[config.mk]
export PLATFORM = asap7
export DESIGN_NAME = adc_chirp_framer
export DESIGN_NICKNAME = d
export VERILOG_FILES = /design/src/rtl/adc_chirp_framer.sv
export SDC_FILE = /design/constraint.sdc
export NUM_CORES = 1
export LEC_CHECK = 0
export BUFFER_PORTS_ARGS = -buffer_cell BUFx2_ASAP7_75t_R
export CAP_MARGIN = 5
export CORE_MARGIN = 2.5
export CORE_UTILIZATION = 50
export CORNER = BC
export CTS_BUF_LIST = BUFx8_ASAP7_75t_R BUFx16f_ASAP7_75t_R
export DETAILED_ROUTE_END_ITERATION = 12
export PLACE_DENSITY_LB_ADDON = 0.25
export SKIP_CTS_REPAIR_TIMING = 1
export SYNTH_ARGS = -nofsm -noshare
export SYNTH_HDL_FRONTEND = slang
export SYNTH_SLANG_ARGS = --single-unit
[constraint.sdc]
# times in ps, capacitances in fF
create_clock -name sys_clk -period 390 [get_ports sys_clk]
set_clock_uncertainty 5 [all_clocks]
set_input_delay 0 -clock sys_clk [delete_from_list [all_inputs] [get_ports sys_clk]]
set_output_delay 0 -clock sys_clk [all_outputs]
set_load 5 [all_outputs]
[src/rtl/adc_chirp_framer.sv]
// Frames gated ADC samples into AXI-Stream chirp packets (tuser = CPI start, tlast = chirp end) through a FIFO.
// Build macro ADC_TEST_PATTERN_EN replaces each captured sample with {chirp_cnt, scnt}.
module adc_chirp_framer #(
  parameter int DATA_W     = 16,
  parameter int FIFO_DEPTH = 64,
  parameter int LEN_W      = 16
) (
  input  logic              sys_clk,
  input  logic              rstn,
  input  logic              enable_i,
  input  logic              cpib_i,
  input  logic              cpie_i,
  input  logic              sample_gate_i,
  input  logic [DATA_W-1:0] adc_data_i,
  input  logic              adc_valid_i,
  input  logic [LEN_W-1:0]  expected_len_i,
  input  logic              clear_err_i,
  output logic [DATA_W-1:0] m_axis_tdata_o,
  output logic              m_axis_tvalid_o,
  input  logic              m_axis_tready_i,
  output logic              m_axis_tlast_o,
  output logic              m_axis_tuser_o,
  output logic [7:0]        chirp_cnt_o,
  output logic              frame_done_o,
  output logic              overflow_err_o,
  output logic              len_err_o
);
  localparam int AW = $clog2(FIFO_DEPTH);
  localparam int EW = DATA_W + 2;

  typedef enum logic [2:0] {IDLE, ARMED, CAPTURE, CLOSE, DISCARD} state_e;
  state_e state_q, state_d;

  logic [1:0]        cpib_q, cpie_q, gate_q;
  logic              cpib_rise, cpie_rise, gate_rise, gate_fall;
  logic [LEN_W-1:0]  len_q, len_d, scnt_q, scnt_d;
  logic [7:0]        chirp_cnt_q, chirp_cnt_d;
  logic              sof_pend_q, sof_pend_d;
  logic [DATA_W-1:0] hold_q, hold_d, sample;
  logic              ovf_q, ovf_d, len_err_q, len_err_d, set_ovf, set_len;
  logic              frame_done_q;
  logic              try_wr, wr_en;
  logic [EW-1:0]     wr_word, rd_word;
  logic [EW-1:0]     mem_q [FIFO_DEPTH];
  logic [AW:0]       wptr_q, rptr_q, rptr_d;
  logic              full, fire;
  logic              tvalid_q, tvalid_d, tlast_q, tuser_q;
  logic [DATA_W-1:0] tdata_q;

  // Edges come from the second register stage: one cycle of edge latency
  assign cpib_rise = cpib_q[0] & ~cpib_q[1];
  assign cpie_rise = cpie_q[0] & ~cpie_q[1];
  assign gate_rise = gate_q[0] & ~gate_q[1];
  assign gate_fall = ~gate_q[0] & gate_q[1];

`ifdef ADC_TEST_PATTERN_EN
  assign sample = DATA_W'({chirp_cnt_q, scnt_q[7:0]});
`else
  assign sample = adc_data_i;
`endif

  assign full = (wptr_q[AW] != rptr_q[AW]) && (wptr_q[AW-1:0] == rptr_q[AW-1:0]);

  always_comb begin
    state_d     = state_q;
    len_d       = len_q;
    scnt_d      = scnt_q;
    chirp_cnt_d = chirp_cnt_q;
    sof_pend_d  = sof_pend_q;
    hold_d      = hold_q;
    try_wr      = 1'b0;
    wr_en       = 1'b0;
    wr_word     = '0;
    set_ovf     = 1'b0;
    set_len     = 1'b0;
    if (cpib_rise) begin
      if (enable_i) begin
        len_d       = expected_len_i;
        chirp_cnt_d = '0;
        sof_pend_d  = 1'b1;
        state_d     = ARMED;
      end else begin
        state_d = IDLE;
      end
    end else begin
      case (state_q)
        ARMED: begin
          if (gate_rise) begin
            scnt_d  = '0;
            state_d = CAPTURE;
          end
        end
        CAPTURE: begin
          if (gate_fall || cpie_rise) begin
            state_d = CLOSE;
          end else if (gate_q[0] && adc_valid_i && (scnt_q < len_q)) begin
            hold_d = sample;
            scnt_d = scnt_q + LEN_W'(1);
            if (scnt_q != '0) begin
              try_wr  = 1'b1;
              wr_word = {sof_pend_q, 1'b0, hold_q};
            end
          end
        end
        CLOSE: begin
          state_d     = ARMED;
          chirp_cnt_d = (chirp_cnt_q == 8'hFF) ? chirp_cnt_q : chirp_cnt_q + 8'd1;
          if (scnt_q == '0) begin
            set_len = 1'b1;
          end else begin
            try_wr  = 1'b1;
            wr_word = {sof_pend_q, 1'b1, hold_q};
            if (scnt_q < len_q) set_len = 1'b1;
          end
        end
        default: ;
      endcase
    end
    // A write into a full FIFO abandons the rest of the CPI
    if (try_wr) begin
      if (full) begin
        set_ovf     = 1'b1;
        state_d     = DISCARD;
        chirp_cnt_d = chirp_cnt_q;
      end else begin
        wr_en      = 1'b1;
        sof_pend_d = 1'b0;
      end
    end
  end

  assign ovf_d     = set_ovf | (ovf_q & ~clear_err_i);
  assign len_err_d = set_len | (len_err_q & ~clear_err_i);

  // Output slice presents the entry at rptr; rptr advances only on a transfer
  assign fire     = tvalid_q & m_axis_tready_i;
  assign rptr_d   = rptr_q + (AW+1)'(fire);
  assign rd_word  = mem_q[rptr_d[AW-1:0]];
  assign tvalid_d = (wptr_q != rptr_d);

  always_ff @(posedge sys_clk or negedge rstn) begin
    if (!rstn) begin
      state_q      <= IDLE;
      cpib_q       <= '0;
      cpie_q       <= '0;
      gate_q       <= '0;
      len_q        <= '0;
      scnt_q       <= '0;
      chirp_cnt_q  <= '0;
      sof_pend_q   <= 1'b0;
      ovf_q        <= 1'b0;
      len_err_q    <= 1'b0;
      frame_done_q <= 1'b0;
      wptr_q       <= '0;
      rptr_q       <= '0;
      tvalid_q     <= 1'b0;
      tdata_q      <= '0;
      tlast_q      <= 1'b0;
      tuser_q      <= 1'b0;
    end else begin
      state_q      <= state_d;
      cpib_q       <= {cpib_q[0], cpib_i};
      cpie_q       <= {cpie_q[0], cpie_i};
      gate_q       <= {gate_q[0], sample_gate_i};
      len_q        <= len_d;
      scnt_q       <= scnt_d;
      chirp_cnt_q  <= chirp_cnt_d;
      sof_pend_q   <= sof_pend_d;
      ovf_q        <= ovf_d;
      len_err_q    <= len_err_d;
      frame_done_q <= cpie_rise;
      wptr_q       <= wptr_q + (AW+1)'(wr_en);
      rptr_q       <= rptr_d;
      tvalid_q     <= tvalid_d;
      tdata_q      <= rd_word[DATA_W-1:0];
      tlast_q      <= rd_word[DATA_W];
      tuser_q      <= rd_word[DATA_W+1];
    end
  end

  always_ff @(posedge sys_clk) begin
    hold_q <= hold_d;
    if (wr_en) mem_q[wptr_q[AW-1:0]] <= wr_word;
  end

  assign m_axis_tdata_o  = tdata_q;
  assign m_axis_tvalid_o = tvalid_q;
  assign m_axis_tlast_o  = tlast_q;
  assign m_axis_tuser_o  = tuser_q;
  assign chirp_cnt_o     = chirp_cnt_q;
  assign frame_done_o    = frame_done_q;
  assign overflow_err_o  = ovf_q;
  assign len_err_o       = len_err_q;
endmodule

# == Yosys cells after proc, flatten, opt, wreduce, memory -nomap -nowiden ==
# Memories as Yosys holds them, arrays and structs flattened. A register that Yosys moved wholly into a read port is not among the register bits.
# Index checks and enable logic that the tools add are counted.
# totals
ram_bits,1152
latchBits,0
rom_bits,0
wordCells,102
mem_count,1
regBits,84
# classes
mux,43
mul,0
magnitude_cmp,1
n_reduce_logical,11
bitwise,16
eq_ne,11
add_sub_neg,4
div_mod_pow,0
shifts,0
# mem_list
memory,words,width,read_ports,rd_clocked_by_memory_dff,wr,line,source
mem_q,64,18,1,1,1,44,logic [EW-1:0] mem_q [FIFO_DEPTH];
# op_table
operator,count
$mux W18,5
$mux W16,3
$mux W8,6
$pmux W18 S2,1
$pmux W16 S2,1
$mux W1,20
$add A16 B1 Y16 const B,1
$logic_not A16 Y1,1
$lt A16 B16 Y1,1
$reduce_bool A16 Y1,1
$mux W3,5
$add A7 B1 Y7,2
$pmux W3 S3,1
$add A8 B1 Y8 const B,1
$eq A8 B8 Y1 const B,1
$ne A2 B2 Y1 const B,4
$and A1 B1 Y1,7
$ne A7 B7 Y1,1
$not A1 Y1,7
$eq A3 B2 Y1 const B,2
$eq A6 B6 Y1,1
$reduce_and A5 Y1,1
$reduce_and A4 Y1,1
$eq A3 B1 Y1 const B,1
8 further kinds,11

# == Logic depth before layout (Yosys ltp) ==
# Gate-level depths: netlist of the first run.
# logic_depth
word_depth,9
ltp_mapped,13

# == Worst setup path after synthesis of the first run ==
# No wires, ideal clock.
# synth_timing
path_type,register -> register
from,register state_q[1]
to,memory mem_q[47][10] in the netlist's numbering
required_ps,369.9
setup_time_ps,15.1
t_arrival_ps,282.5
setup_slack_ps,87.5
synth_period_minus_slack_ps,302.5
path_stages_with_launch,13
path_cell_list,DFFASRHQNx1 > INVx1 > AND3x1 > AND2x2 > AND3x1 > AND3x1 > AOI21x1 > BUFx6f > OR4x1 > BUFx6f > BUFx12f > NAND2x1 > OA21x2
# synth_via
elab_chain_len,6
elab_cells_between_ends,9
cone_classes,eq/ne: 2; mux: 7
# synth_lines
element,line,source
"start, declared",32,"state_e state_q, state_d;"
"start signal, assigned",161,state_q <= state_d;
$eq A3 B2 Y1,86,case (state_q)
$pmux W1 S2,86,
$mux W1,76,if (cpib_rise) begin
$mux W1,120,if (try_wr) begin
$mux W1,183,if (wr_en) mem_q[wptr_q[AW-1:0]] <= wr_word;
$mux W1 (not written as such),183,
"end, declared",44,
# Parallel ways exist; a longest one is shown, timed or not.

# == Final worst setup path of the first run ==
# layout_timing
from,register rptr_q[0]
to,"register tdata_q[5] (netlist: m_axis_tdata_o[5]), read port of mem_q"
# layout_via
elab_chain_len,1
# layout_lines
element,line,source
"start, declared",45,"logic [AW:0] wptr_q, rptr_q, rptr_d;"
"start signal, assigned",173,rptr_q <= rptr_d;
$add A7 B1 Y7,137,assign rptr_d = rptr_q + (AW+1)'(fire);
"end, declared",48,logic [DATA_W-1:0] tdata_q;
# No other way between the ends.
# A chain may end at the register's enable or synchronous reset.

==> key figures, run 1 <==
Timing
  – Minimum clock period: slightly below 400 ps
  – Hold slack: 6.34 ps
  – Max-slew headroom: 24.0%
  – Slew @ Worst Pin: roughly 240 ps
  – Final worst slack: -7.41 ps
  – # setup viols final: 6
  – Period utilization: 102%
  – Max frequency: around 2500 MHz
  – Max-slew violation count: 0
  – Endpoints failing hold: 0

Global routing
  – GR Overflow Total: 0
  – Vias in the first global route: approximately 51,000
  – Largest net degree at the start of global routing: between 100 and 150
  – First-pass GRT wire length: 30.9 mm
  – Gr usage total: 11.0%

Yosys
  – Main synth FF type: DFFHQNx1
  – Syn_area_per_cell: approximately 0.13 um2
  – Cell area after synthesis: just under 900 um2
  – Yosys warns: 1
  – Post-synth ARST share: under 10%
  – Synth unique cells: 44
  – Seq/Total Area, Yosys: approximately 42%
  – Mapped Cells: about 6,600
  – Yosys reg bits: roughly 1,300

CTS
  – Later-pin clock latency in the skew report: about 84 ps
  – CTS H-tree lvls: 3
  – Clk buf depth: 3
  – Clock slew at reported path FFs: around 16 ps
  – Sink Count: ~1,300
  – Num CTS Buffers: 67
  – CTS tree: done
  – Root buffer cell: BUFx8

Worst setup path
  – Worst reg2reg endpoint: m_axis_tdata_o[5]
  – Worst R2R Setup Slack: -7 ps
  – Crit Path Category: register to register
  – R2R cell count: 10
  – CP Data Required Time: between 400 and 500 ps
  – Startpoint class of the critical path: register
  – Crit path capture: m_axis_tdata_o[5]
  – Setup crit end kind: register
  – Worst Path Max Fanout: 80
  – Reg-to-reg startpoint: rptr_q[0]
  – CP arrival: approximately 460 ps
  – Crit path from: rptr_q[0]

Cells and area
  – Fill count: about 8,500
  – Share of layout cells above drive strength 1: 30.1%
  – Antenna cells: 0
  – Utilization after layout: ~52%
  – Post-Layout Cell Count: around 7,100
  – Synthesis-to-finish area growth: 2.97%
  – Layout net count: ~6,700
  – Cell area after layout: 910 um2

Detailed routing
  – M4 WL post-DR: around 2.4 mm
  – DR top layer: M6
  – 1st-iter DRT viols: 1,400
  – Via count: between 60,000 and 70,000
  – Drt wl/cell: 3.04 um
  – Drt drc: 0
  – Routed M3 length: 10.4 mm
  – Detail-routed via count per cell: between 8 and 9
  – ANT nets after route: 0
  – M2 wire length: ~8.4 mm
  – First-pass DRT Iterations: 6
  – Routed WL: 21.6 mm

Run
  – Max-Cap Viols: 0

Placed design
  – GP Congestion: just under 0.6
  – Post-Place Cells: 6,704
  – Buffers added on ports: 70
  – Post-Place Worst Slack: 12.2 ps
  – Post-DP HPWL: ~13 mm
  – Post-DP Area: 861 um2

Floorplan
  – I/O pin count: 71
  – Die ar.: ~0.0022 mm2
  – Chip Width: about 47 um
  – Core ar.: ~0.0017 mm2
  – Height of the die: about 47 um
  – Starting density of the core: between 50 and 60%
  – # rows: 154

Min path
  – Worst Hold Class: input pin to register

Status
  – Outcome: finished, violations left
  – Failing checks: negative setup slack

Pwr
  – Leakage: about 0.63 uW
  – PwrDens: between 15,000 and 20,000 mW/mm2
  – Peak supply drop: around 17 mV
report_power, final:
part           switching, uW  internal, uW  total (uW)
Clock                   1750          1850        3600
Sequential               218          5170        5390
Combinational           3230          2610        5840
through the flow:
step / setup TNS (ps) / total power (uW)
after global routing: -1.91 / 15100
after global placement: 0 / 11200
after detailed placement: 0 / 11200
final: -21.5 / 14800
after floorplan: 0 / 10100
after CTS: 0 / 14600
logic make-up (layout without fill, tap and decap cells):
kind of cell	Yosys count	count (layout)	synth area share, %
and+or+nand+nor	1937	1937	19.4
xor gates and xnor gates	34	34	0.619
AOI/OAI and AO/OA	2574	2574	29.0
other	1	86	0.00495
buffers and inverters	796	837	8.78
adders and majority gates	2	2	0.0297
DFF	1254	1254	42.2
Yosys cell counts (86+ instances only):
cell type    number  area (um2)
AO21x1         1277         112
DFFHQNx1       1168         341
NOR2x1          853        74.6
OA21x2          549        56.0
BUFx2           429        31.3
AND3x1          417        36.5
NAND2x1         382        33.4
AO21x2          336        34.3
OA211x2         214        25.0
BUFx6f          156        22.7
OR3x1            99        8.66
DFFASRHQNx1      86        32.6
cell type report:
type,instances,area [um2],share of cell area [%]
clock inverter,30,1.84,0.202
sequential,1254,373,41.0
multi-input combinational,4547,433,47.6
clock buffer,90,25.4,2.79
tie,86,3.76,0.413
tap,386,11.3,1.24
inverter,81,3.69,0.405
timing repair buffer,636,57.3,6.30
routing by layer:
layer | vias to the layer above | track usage [%]
M6 | 0 | 0
M4 | 264 | 2.99
M1 | 22700 | -
M2 | 34300 | 26.9
M7 | - | 0
M3 | 3840 | 21.9
M5 | 8 | 1.55
layout by cell type (no fill, tap or decap), types with 10 or more instances in the layout:
cell type    netlist  layout
INVx2              5      11
DFFHQNx1        1168    1168
BUFx2            429     352
AO21x2           336     337
AND3x1           417     417
BUFx3             81     170
XNOR2x2           24      24
AO32x1            15      15
AOI211x1          78      78
INVx1             76      87
AND4x1            52      52
BUFx6f           156     111
NAND2x1          382     381
OR3x1             99      98
OR2x2             56      56
AOI21x1           49      49
BUFx16f            0      67
AO221x1           22      22
NOR2x2             8      16
OA211x2          214     214
INVx3              0      10
TIEHIx1            1      86
AO21x1          1277    1276
BUFx8              0      25
NOR2x1           853     845
DFFASRHQNx1       86      86
AND2x2            54      54
OA21x2           549     549
AO22x1            12      12
critical path, stage by stage (launching register included):
cell and delay (ps):
DFFASRHQNx1 53, OR3x4 46, BUFx6f 25, BUFx6f 25, AO21x1 39, OA211x2 27, AO21x1 16, OR2x2 16
OA211x2 27, AOI21x1 14, AO221x1 21
flip-flops by register name (all words and copies together) (netlist names), 3 cells and up:
signal          cells
chirp_cnt_o         8
wptr_q              7
hold_q             16
scnt_q             16
rptr_q              7
mem_q            1152
state_q             3
len_q              16
m_axis_tdata_o     16
how the worst min path moves through the flow:
stage	slack, ps	cells after the start	start	to
detailed placement	-4	1	cpie_i	cpie_q[0]
global route	-0.5	9	expected_len_i[5]	len_q[5]
CTS	-104	1	cpie_i	cpie_q[0]
global placement	-4	1	cpie_i	cpie_q[0]
finish	6	9	expected_len_i[5]	len_q[5]
floorplan	-22	0	rstn	chirp_cnt_o[0]
Power figures use the tool's default switching activity.
==> inputs of run 2 (changes only) <==
==> constraint.sdc (replaced) <==
# times in ps, capacitances in fF
create_clock -name sys_clk -period 507 [get_ports sys_clk]
set_clock_uncertainty 5 [all_clocks]
set_input_delay 0 -clock sys_clk [delete_from_list [all_inputs] [get_ports sys_clk]]
set_output_delay 0 -clock sys_clk [all_outputs]
set_load 5 [all_outputs]
==> run 2 against run 1 <==
Effect of this change:
- the flow finishes with violations (max-slew violations)
- via count decreased by 1.4%
- non-clock buffer count shrank 96
- first-iteration DRC count up 14%
- design area is 1.5% lower
- sequential cell count unchanged
- sequential power is 23% lower
- maximum frequency down 13%
- worst setup slack gained 57 ps
- clock-buffer cell count is 10 lower
- register-to-register slack better by 57 ps
- largest cell class unchanged
==> key figures, run 2 (same netlist as run 1, synthesis figures left out) <==
Floorplan
  – Chip Width: 47.0 um (unchanged)
  – Starting density of the core: 50.6% (unchanged)
  – Die ar.: 0.00221 mm2 (unchanged)
  – Core ar.: 0.00174 mm2 (unchanged)
  – I/O pin count: 71 (unchanged)
  – # rows: 154 (unchanged)
  – Height of the die: 47.0 um (unchanged)

Cells and area
  – Synthesis-to-finish area growth: 1.39% (was 2.97%)
  – Utilization after layout: 51.3% (was 52.1%)
  – Leading cell type in the layout, fill and taps excluded: AO21x1 (unchanged)
  – Antenna cells: 0 (unchanged)
  – Register area: 373 um2 (unchanged)
  – Commonest cells after routing, fill and taps aside: AO21x1 (1,276), DFFHQNx1 (1,168), NOR2x1 (845), OA21x2 (549), AND3x1 (417) (unchanged)
  – Share of layout cells above drive strength 1: 29.0% (was 30.1%)
  – Layout net count: 6,617 (was 6,714)
  – Fill count: 8,543 (was 8,499)
  – Largest register FFs: 1,152 (unchanged)
  – Multi-input logic area: 433 um2 (unchanged)

Min path
  – Hold endpoint: len_q[11] (was len_q[5])
  – Min-Delay Path Depth: 9 (unchanged)
  – Worst Hold Class: input pin to register (unchanged)
  – Hold Path Origin: expected_len_i[11] (was expected_len_i[5])

Global routing
  – Grt M2 use: 26.3% (was 26.9%)
  – M3 Track Usage GR: 21.7% (was 21.9%)
  – M4 Use GR: 2.35% (was 2.99%)
  – Gr usage total: 10.7% (was 11.0%)
  – First-pass GRT wire length: 30.2 mm (was 30.9 mm)
  – Largest net degree at the start of global routing: 289 (was 111)
  – GR Overflow Total: 0 (unchanged)
  – Global route hottest layer: M2 (unchanged)
  – Vias in the first global route: 51,000 (was 51,200)

Detailed routing
  – First-pass DRT Iterations: 4 (was 6)
  – Drt drc: 0 (unchanged)
  – Routed WL: 21.1 mm (was 21.6 mm)
  – M2 wire length: 8.29 mm (was 8.43 mm)
  – 1st-iter DRT viols: 1,593 (was 1,400)
  – Drt wl/cell: 3.01 um (was 3.04 um)
  – M4 WL post-DR: 2.09 mm (was 2.37 mm)
  – Via count: 60,300 (was 61,200)
  – Routed M3 length: 10.3 mm (was 10.4 mm)
  – Detail-routed via count per cell: 8.61 (was 8.60)
  – ANT nets after route: 0 (unchanged)

Pwr
  – PwrDens: 12,600 mW/mm2 (was 16,300 mW/mm2)
  – Int Power: 7270 uW (was 9630 uW)
  – Peak supply drop: 17.3 mV (was 16.8 mV)
  – Flop pwr share: 36.8% (was 36.3%)
  – Switching power: 3970 uW (was 5200 uW)
  – Sw Share: 35.3% (was 35.1%)
  – Comb pwr share: 39.9% (was 39.4%)
  – Leakage: 0.607 uW (was 0.625 uW)
  – Clock Power Share: 23.3% (was 24.3%)

Worst setup path
  – CP bufs+invs: 1 (was 2)
  – Startpoint class of the critical path: register (unchanged)
  – Crit Path Category: register to register (unchanged)
  – Worst R2R Setup Slack: 49 ps (was -7 ps)
  – Reg-to-reg startpoint: m_axis_tvalid_o (was rptr_q[0])
  – CP max stage delay: 55 ps (was 53 ps)
  – CP Data Required Time: 566 ps (was 450 ps)
  – Crit-path cells: OR3x4, BUFx6f, AO21x1, OA211x2, AO21x1, OR2x2, OA211x2, AOI21x1, AO221x1 (was OR3x4, BUFx6f, BUFx6f, AO21x1, OA211x2, AO21x1, OR2x2, OA211x2, AOI21x1, AO221x1)
  – Slowest stage cell, crit path: AO21x1 (was DFFASRHQNx1)
  – R2R cell count: 9 (was 10)
  – Worst reg2reg endpoint: m_axis_tdata_o[7] (was m_axis_tdata_o[5])
  – Setup crit end kind: register (unchanged)
  – Cell depth of the worst setup path: 9 (was 10)
  – CP arrival: 517 ps (was 457 ps)
  – Worst Path Max Fanout: 116 (was 80)
  – Crit-path leading delay family: compound AO/OA/AOI/OAI gates (unchanged)
  – Crit path from: m_axis_tvalid_o (was rptr_q[0])

CTS
  – Num CTS Buffers: 66 (was 67)
  – CTS H-tree lvls: 3 (unchanged)
  – Later-pin clock latency in the skew report: 84 ps (about the same)
  – Root buffer cell: BUFx8 (unchanged)
  – CTS tree: done (unchanged)
  – Sink Count: 1,254 (unchanged)
  – Clock slew at reported path FFs: 16 ps (about the same)
  – Clk buf depth: 3 (unchanged)

Timing
  – # setup viols final: 0 (was 6)
  – Endpoints failing hold: 0 (unchanged)
  – Period utilization: 90.3% (was 102%)
  – Max-slew violation count: 144 (was 0)
  – Max-slew headroom: -19.1% (was 24.0%)
  – Max frequency: 2180 MHz (was 2520 MHz)
  – Slew @ Worst Pin: 381 ps (was 243 ps)
  – Setup tns final: 0 ps (was -21.5 ps)
  – RSZ-0062 raised after global routing: false
  – Minimum clock period: 458 ps (was 397 ps)

Placed design
  – GP Congestion: 0.594 (was 0.582)
  – Buffers added on ports: 70 (unchanged)
  – Post-DP HPWL: 12.0 mm (was 13.1 mm)

Status
  – Outcome: finished, violations left (unchanged)
  – Failing checks: max-slew violations (was negative setup slack)

Run
  – Max-Cap Viols: 0 (unchanged)
## run 2: cell types whose count changed in the layout (fill, tap and decap cells not counted), moves of 3 or more
cell and delta:
BUFx6f -56, INVx3 -3, INVx4 +3, BUFx8 -5, BUFx16f -7, INVx2 -3
BUFx3 -40, INVx1 +6
## run 2: power groups by stage
stage | Combinational (uW) | Sequential [uW] | Clock [uW]
6_report | 4490 | 4140 | 2620
5_1_grt | 4610 | 4150 | 2720
4_1_cts | 4320 | 4150 | 2620
3_5_place_dp | 4310 | 4270 | 0
3_3_place_gp | 4310 | 4270 | 0
2_1_floorplan | 3540 | 4230 | 0
## run 2: stage by stage
step / cells / worst slack (ps) / power, uW / area [um2] / hold slack [ps]
floorplan: 6683 / 204 / 7760 / 887 / -21.9
global placement: 6610 / 113 / 8580 / 850 / -3.72
detailed placement: 6610 / 111 / 8580 / 850 / -3.76
CTS: 6725 / 108 / 11100 / 875 / -103
global route: 7009 / 82.8 / 11500 / 896 / 1.69
finish: 7009 / 49.2 / 11200 / 896 / 8.14
## run 2: cell type report
class | instances | area share (%)
clock buffers | 80 | 2.54
clock inverters | 35 | 0.249
inverters | 81 | 0.412
multi-input cells | 4547 | 48.4
flip-flops and latches | 1254 | 41.7
well taps | 386 | 1.26
tie cells | 86 | 0.420
repair buffers | 540 | 5.09
## run 2: worst max-delay path by stage
stage | endpoint | slack [ps]
floorplan | mem_q[47][10] | 204
global placement | mem_q[5][3] | 113
detailed placement | mem_q[51][9] | 111
CTS | mem_q[59][8] | 108
global route | m_axis_tdata_o[7] | 83
finish | m_axis_tdata_o[7] | 49
## run 2: metal layers
metal  part of all wire [%]  up-vias
M7                    0.066        -
M6                        0        2
M5                      1.9        2
M4                      9.9      262
M3                       49     3493
M2                       39    34000
M1                        -    22500
## run 2: worst reg2reg max path: stages (launching register included)
cell and delay, ps:
DFFASRHQNx1 52, OR3x4 52, BUFx6f 32, AO21x1 173, OA211x2 27, AO21x1 18
OR2x2 18, OA211x2 27, AOI21x1 13, AO221x1 22
==> inputs of run 3 (changes only) <==
--- a/config.mk
+++ b/config.mk
@@ -8,7 +8,7 @@
 export BUFFER_PORTS_ARGS = -buffer_cell BUFx2_ASAP7_75t_R
 export CAP_MARGIN = 5
 export CORE_MARGIN = 2.5
-export CORE_UTILIZATION = 50
+export CORE_UTILIZATION = 65
 export CORNER = BC
 export CTS_BUF_LIST = BUFx8_ASAP7_75t_R BUFx16f_ASAP7_75t_R
 export DETAILED_ROUTE_END_ITERATION = 12
==> run 3 against run 2 <==
Effect of this change:
- the run ends with max-slew violations, negative setup slack unresolved
- global-route usage increased by 1.9 points
- sequential power about the same
- critical path depth decreased by 1
- combinational power about the same
- sequential cell count unchanged
- design area decreased by 0.41%
- critical path type unchanged
- largest power group unchanged
- highest routed layer unchanged
==> key figures, run 3 (same netlist as run 1, synthesis figures left out) <==
Status
  – Outcome: finished, violations left (unchanged)
  – Failing checks: max-slew violations, negative setup slack (was max-slew violations)

Worst setup path
  – CP bufs+invs: 1 (unchanged)
  – Worst Path Max Fanout: 288 (was 116)
  – Crit-path cells: OR3x4, XNOR2x2, BUFx24, OA21x2, OA21x2, OR3x1, AO32x1, AOI211x1 (was OR3x4, BUFx6f, AO21x1, OA211x2, AO21x1, OR2x2, OA211x2, AOI21x1, AO221x1)
  – CP arrival: 592 ps (was 517 ps)
  – Setup crit end kind: register (unchanged)
  – Slowest stage cell, crit path: OA21x2 (was AO21x1)
  – Most frequent cell on the critical path: OA21x2
  – Startpoint class of the critical path: register (unchanged)
  – Crit-path leading delay family: compound AO/OA/AOI/OAI gates (unchanged)
  – CP max stage delay: 63 ps (was 55 ps)
  – CP Data Required Time: 569 ps (was 566 ps)
  – Crit Path Category: register to register (unchanged)

CTS
  – Clock slew at reported path FFs: 15 ps (was 16 ps)
  – Sink Count: 1,254 (unchanged)
  – CTS tree: done (unchanged)
  – Root buffer cell: BUFx8 (unchanged)
  – CTS H-tree lvls: 2 (was 3)
  – Num CTS Buffers: 61 (was 66)
  – Later-pin clock latency in the skew report: 89 ps (was 84 ps)
  – Clk buf depth: 3 (unchanged)

Min path
  – Worst Hold Class: input pin to register (unchanged)

Cells and area
  – Post-Layout Cell Count: 6,945 (was 7,009)
  – Layout net count: 6,603 (was 6,617)
  – Share of layout cells above drive strength 1: 28.9% (was 29.0%)
  – Fill count: 6,575 (was 8,543)
  – Synthesis-to-finish area growth: 0.974% (was 1.39%)
  – Commonest cells after routing, fill and taps aside: AO21x1 (1,276), DFFHQNx1 (1,168), NOR2x1 (845), OA21x2 (549), AND3x1 (417) (unchanged)
  – Leading cell type in the layout, fill and taps excluded: AO21x1 (unchanged)
  – Antenna cells: 0 (unchanged)
  – Largest register FFs: 1,152 (unchanged)

Detailed routing
  – First-pass DRT Iterations: 5 (was 4)
  – ANT nets after route: 0 (unchanged)
  – Detail-routed via count per cell: 8.80 (was 8.61)
  – Drt wl/cell: 2.92 um (was 3.01 um)
  – Via count: 61,100 (was 60,300)
  – Drt drc: 0 (unchanged)
  – 1st-iter DRT viols: 1,562 (was 1,593)
  – Routed WL: 20.3 mm (was 21.1 mm)

Timing
  – RSZ-0062 raised after global routing: false (unchanged)
  – Endpoints failing hold: 0 (unchanged)
  – Max-slew violation count: 279 (was 144)
  – Max-slew headroom: -75.1% (was -19.1%)
  – Final worst slack: -22.2 ps (was 49.2 ps)
  – Period utilization: 104% (was 90.3%)
  – Setup tns final: -228 ps (was 0 ps)
  – Max frequency: 1890 MHz (was 2180 MHz)
  – # setup viols final: 15 (was 0)
  – Minimum clock period: 529 ps (was 458 ps)
  – Slew @ Worst Pin: 560 ps (was 381 ps)

Placed design
  – Buffers added on ports: 70 (unchanged)
  – GP Congestion: 0.589 (was 0.594)
  – Post-DP HPWL: 11.4 mm (was 12.0 mm)
  – Post-Place Cells: 6,535 (was 6,610)

Global routing
  – First-pass GRT wire length: 28.9 mm (was 30.2 mm)
  – Vias in the first global route: 50,700 (was 51,000)
  – Gr usage total: 12.6% (was 10.7%)
  – GR Overflow Total: 0 (unchanged)
  – Largest net degree at the start of global routing: 289 (unchanged)

Floorplan
  – Chip Width: 41.9 um (was 47.0 um)
  – I/O pin count: 71 (unchanged)
  – Core ar.: 0.00134 mm2 (was 0.00174 mm2)
  – Height of the die: 41.9 um (was 47.0 um)
  – Die ar.: 0.00175 mm2 (was 0.00221 mm2)
  – # rows: 135 (was 154)
  – Starting density of the core: 65.8% (was 50.6%)

Pwr
  – Flop pwr share: 37.1% (was 36.8%)
  – Leakage: 0.605 uW (was 0.607 uW)
  – PwrDens: 12,500 mW/mm2 (was 12,600 mW/mm2)
  – Sw Share: 35.3% (about the same)
  – Comb pwr share: 40.0% (was 39.9%)
  – Peak supply drop: 11.1 mV (was 17.3 mV)
  – Int Power: 7220 uW (was 7270 uW)
  – Switching power: 3930 uW (was 3970 uW)
  – Clock Power Share: 23.0% (was 23.3%)

Run
  – Max-Cap Viols: 0 (unchanged)
[run 3: tightest hold or removal path: stages]
cell,delay [ps]
BUFx2,12
BUFx2,15
BUFx2,15
INVx2,6
OA21x2,14
OR4x1,10
BUFx2,12
AO21x1,11
[run 3: through the flow]
| step | worst slack, ps | hold WS [ps] | power, uW | instance area, um2 | util, % |
|---|---|---|---|---|---|
| 2_1_floorplan | 204 | -21.9 | 7760 | 887 | - |
| 3_3_place_gp | 109 | -3.88 | 8480 | 846 | 63.0 |
| 3_5_place_dp | 109 | -3.65 | 8500 | 846 | 63.0 |
| 4_1_cts | 102 | -105 | 10900 | 870 | 64.8 |
| 5_1_grt | 22.7 | -0.452 | 11300 | 892 | 66.5 |
| 6_report | -22.2 | 5.90 | 11200 | 892 | 66.5 |
[run 3: cell type report]
class	instances	area (um2)	share of cell area [%]
clock buffers	75	21.7	2.44
clock inverters	33	2.61	0.293
inverters	81	3.69	0.413
multi-input cells	4547	433	48.6
flip-flops and latches	1254	373	41.8
well taps	338	9.86	1.10
tie cells	86	3.76	0.422
repair buffers	531	44.0	4.93
[run 3: power by group through the flow]
stage | clock network [uW] | registers (uW) | logic (uW)
after floorplan | 0 | 4230 | 3540
final | 2560 | 4130 | 4460
after CTS | 2560 | 4130 | 4240
after global placement | 0 | 4260 | 4220
after detailed placement | 0 | 4260 | 4230
after global routing | 2650 | 4140 | 4560
[run 3: final timing paths]
kind / from / endpoint / slack (ps) / depth (start not counted)
setup / recovery: m_axis_tvalid_o / m_axis_tdata_o[12] / -22 / 8
hold / removal: m_axis_tready_i / m_axis_tvalid_o / 6 / 8
setup reg to reg: m_axis_tvalid_o / m_axis_tdata_o[12] / -22 / 8
hold reg to reg: gate_q[0] / gate_q[1] / 33 / 1
max in group asynchronous: rstn / scnt_q[2] / 405 / 9
min in group asynchronous: rstn / m_axis_tdata_o[14] / 11 / 8
[run 3: routing by layer]
metal / vias to the layer above / share of wire, % / track usage (%) / routed length, um
M7: - / 0.13 / 0.0756 / 27
M2: 33700 / 36 / 31.1 / 7240
M4: 291 / 14 / 3.66 / 2860
M3: 4618 / 48 / 25.2 / 9800
M1: 22500 / - / - / -
M5: 16 / 1.6 / 1.40 / 331
M6: 10 / 0.039 / 0 / 8
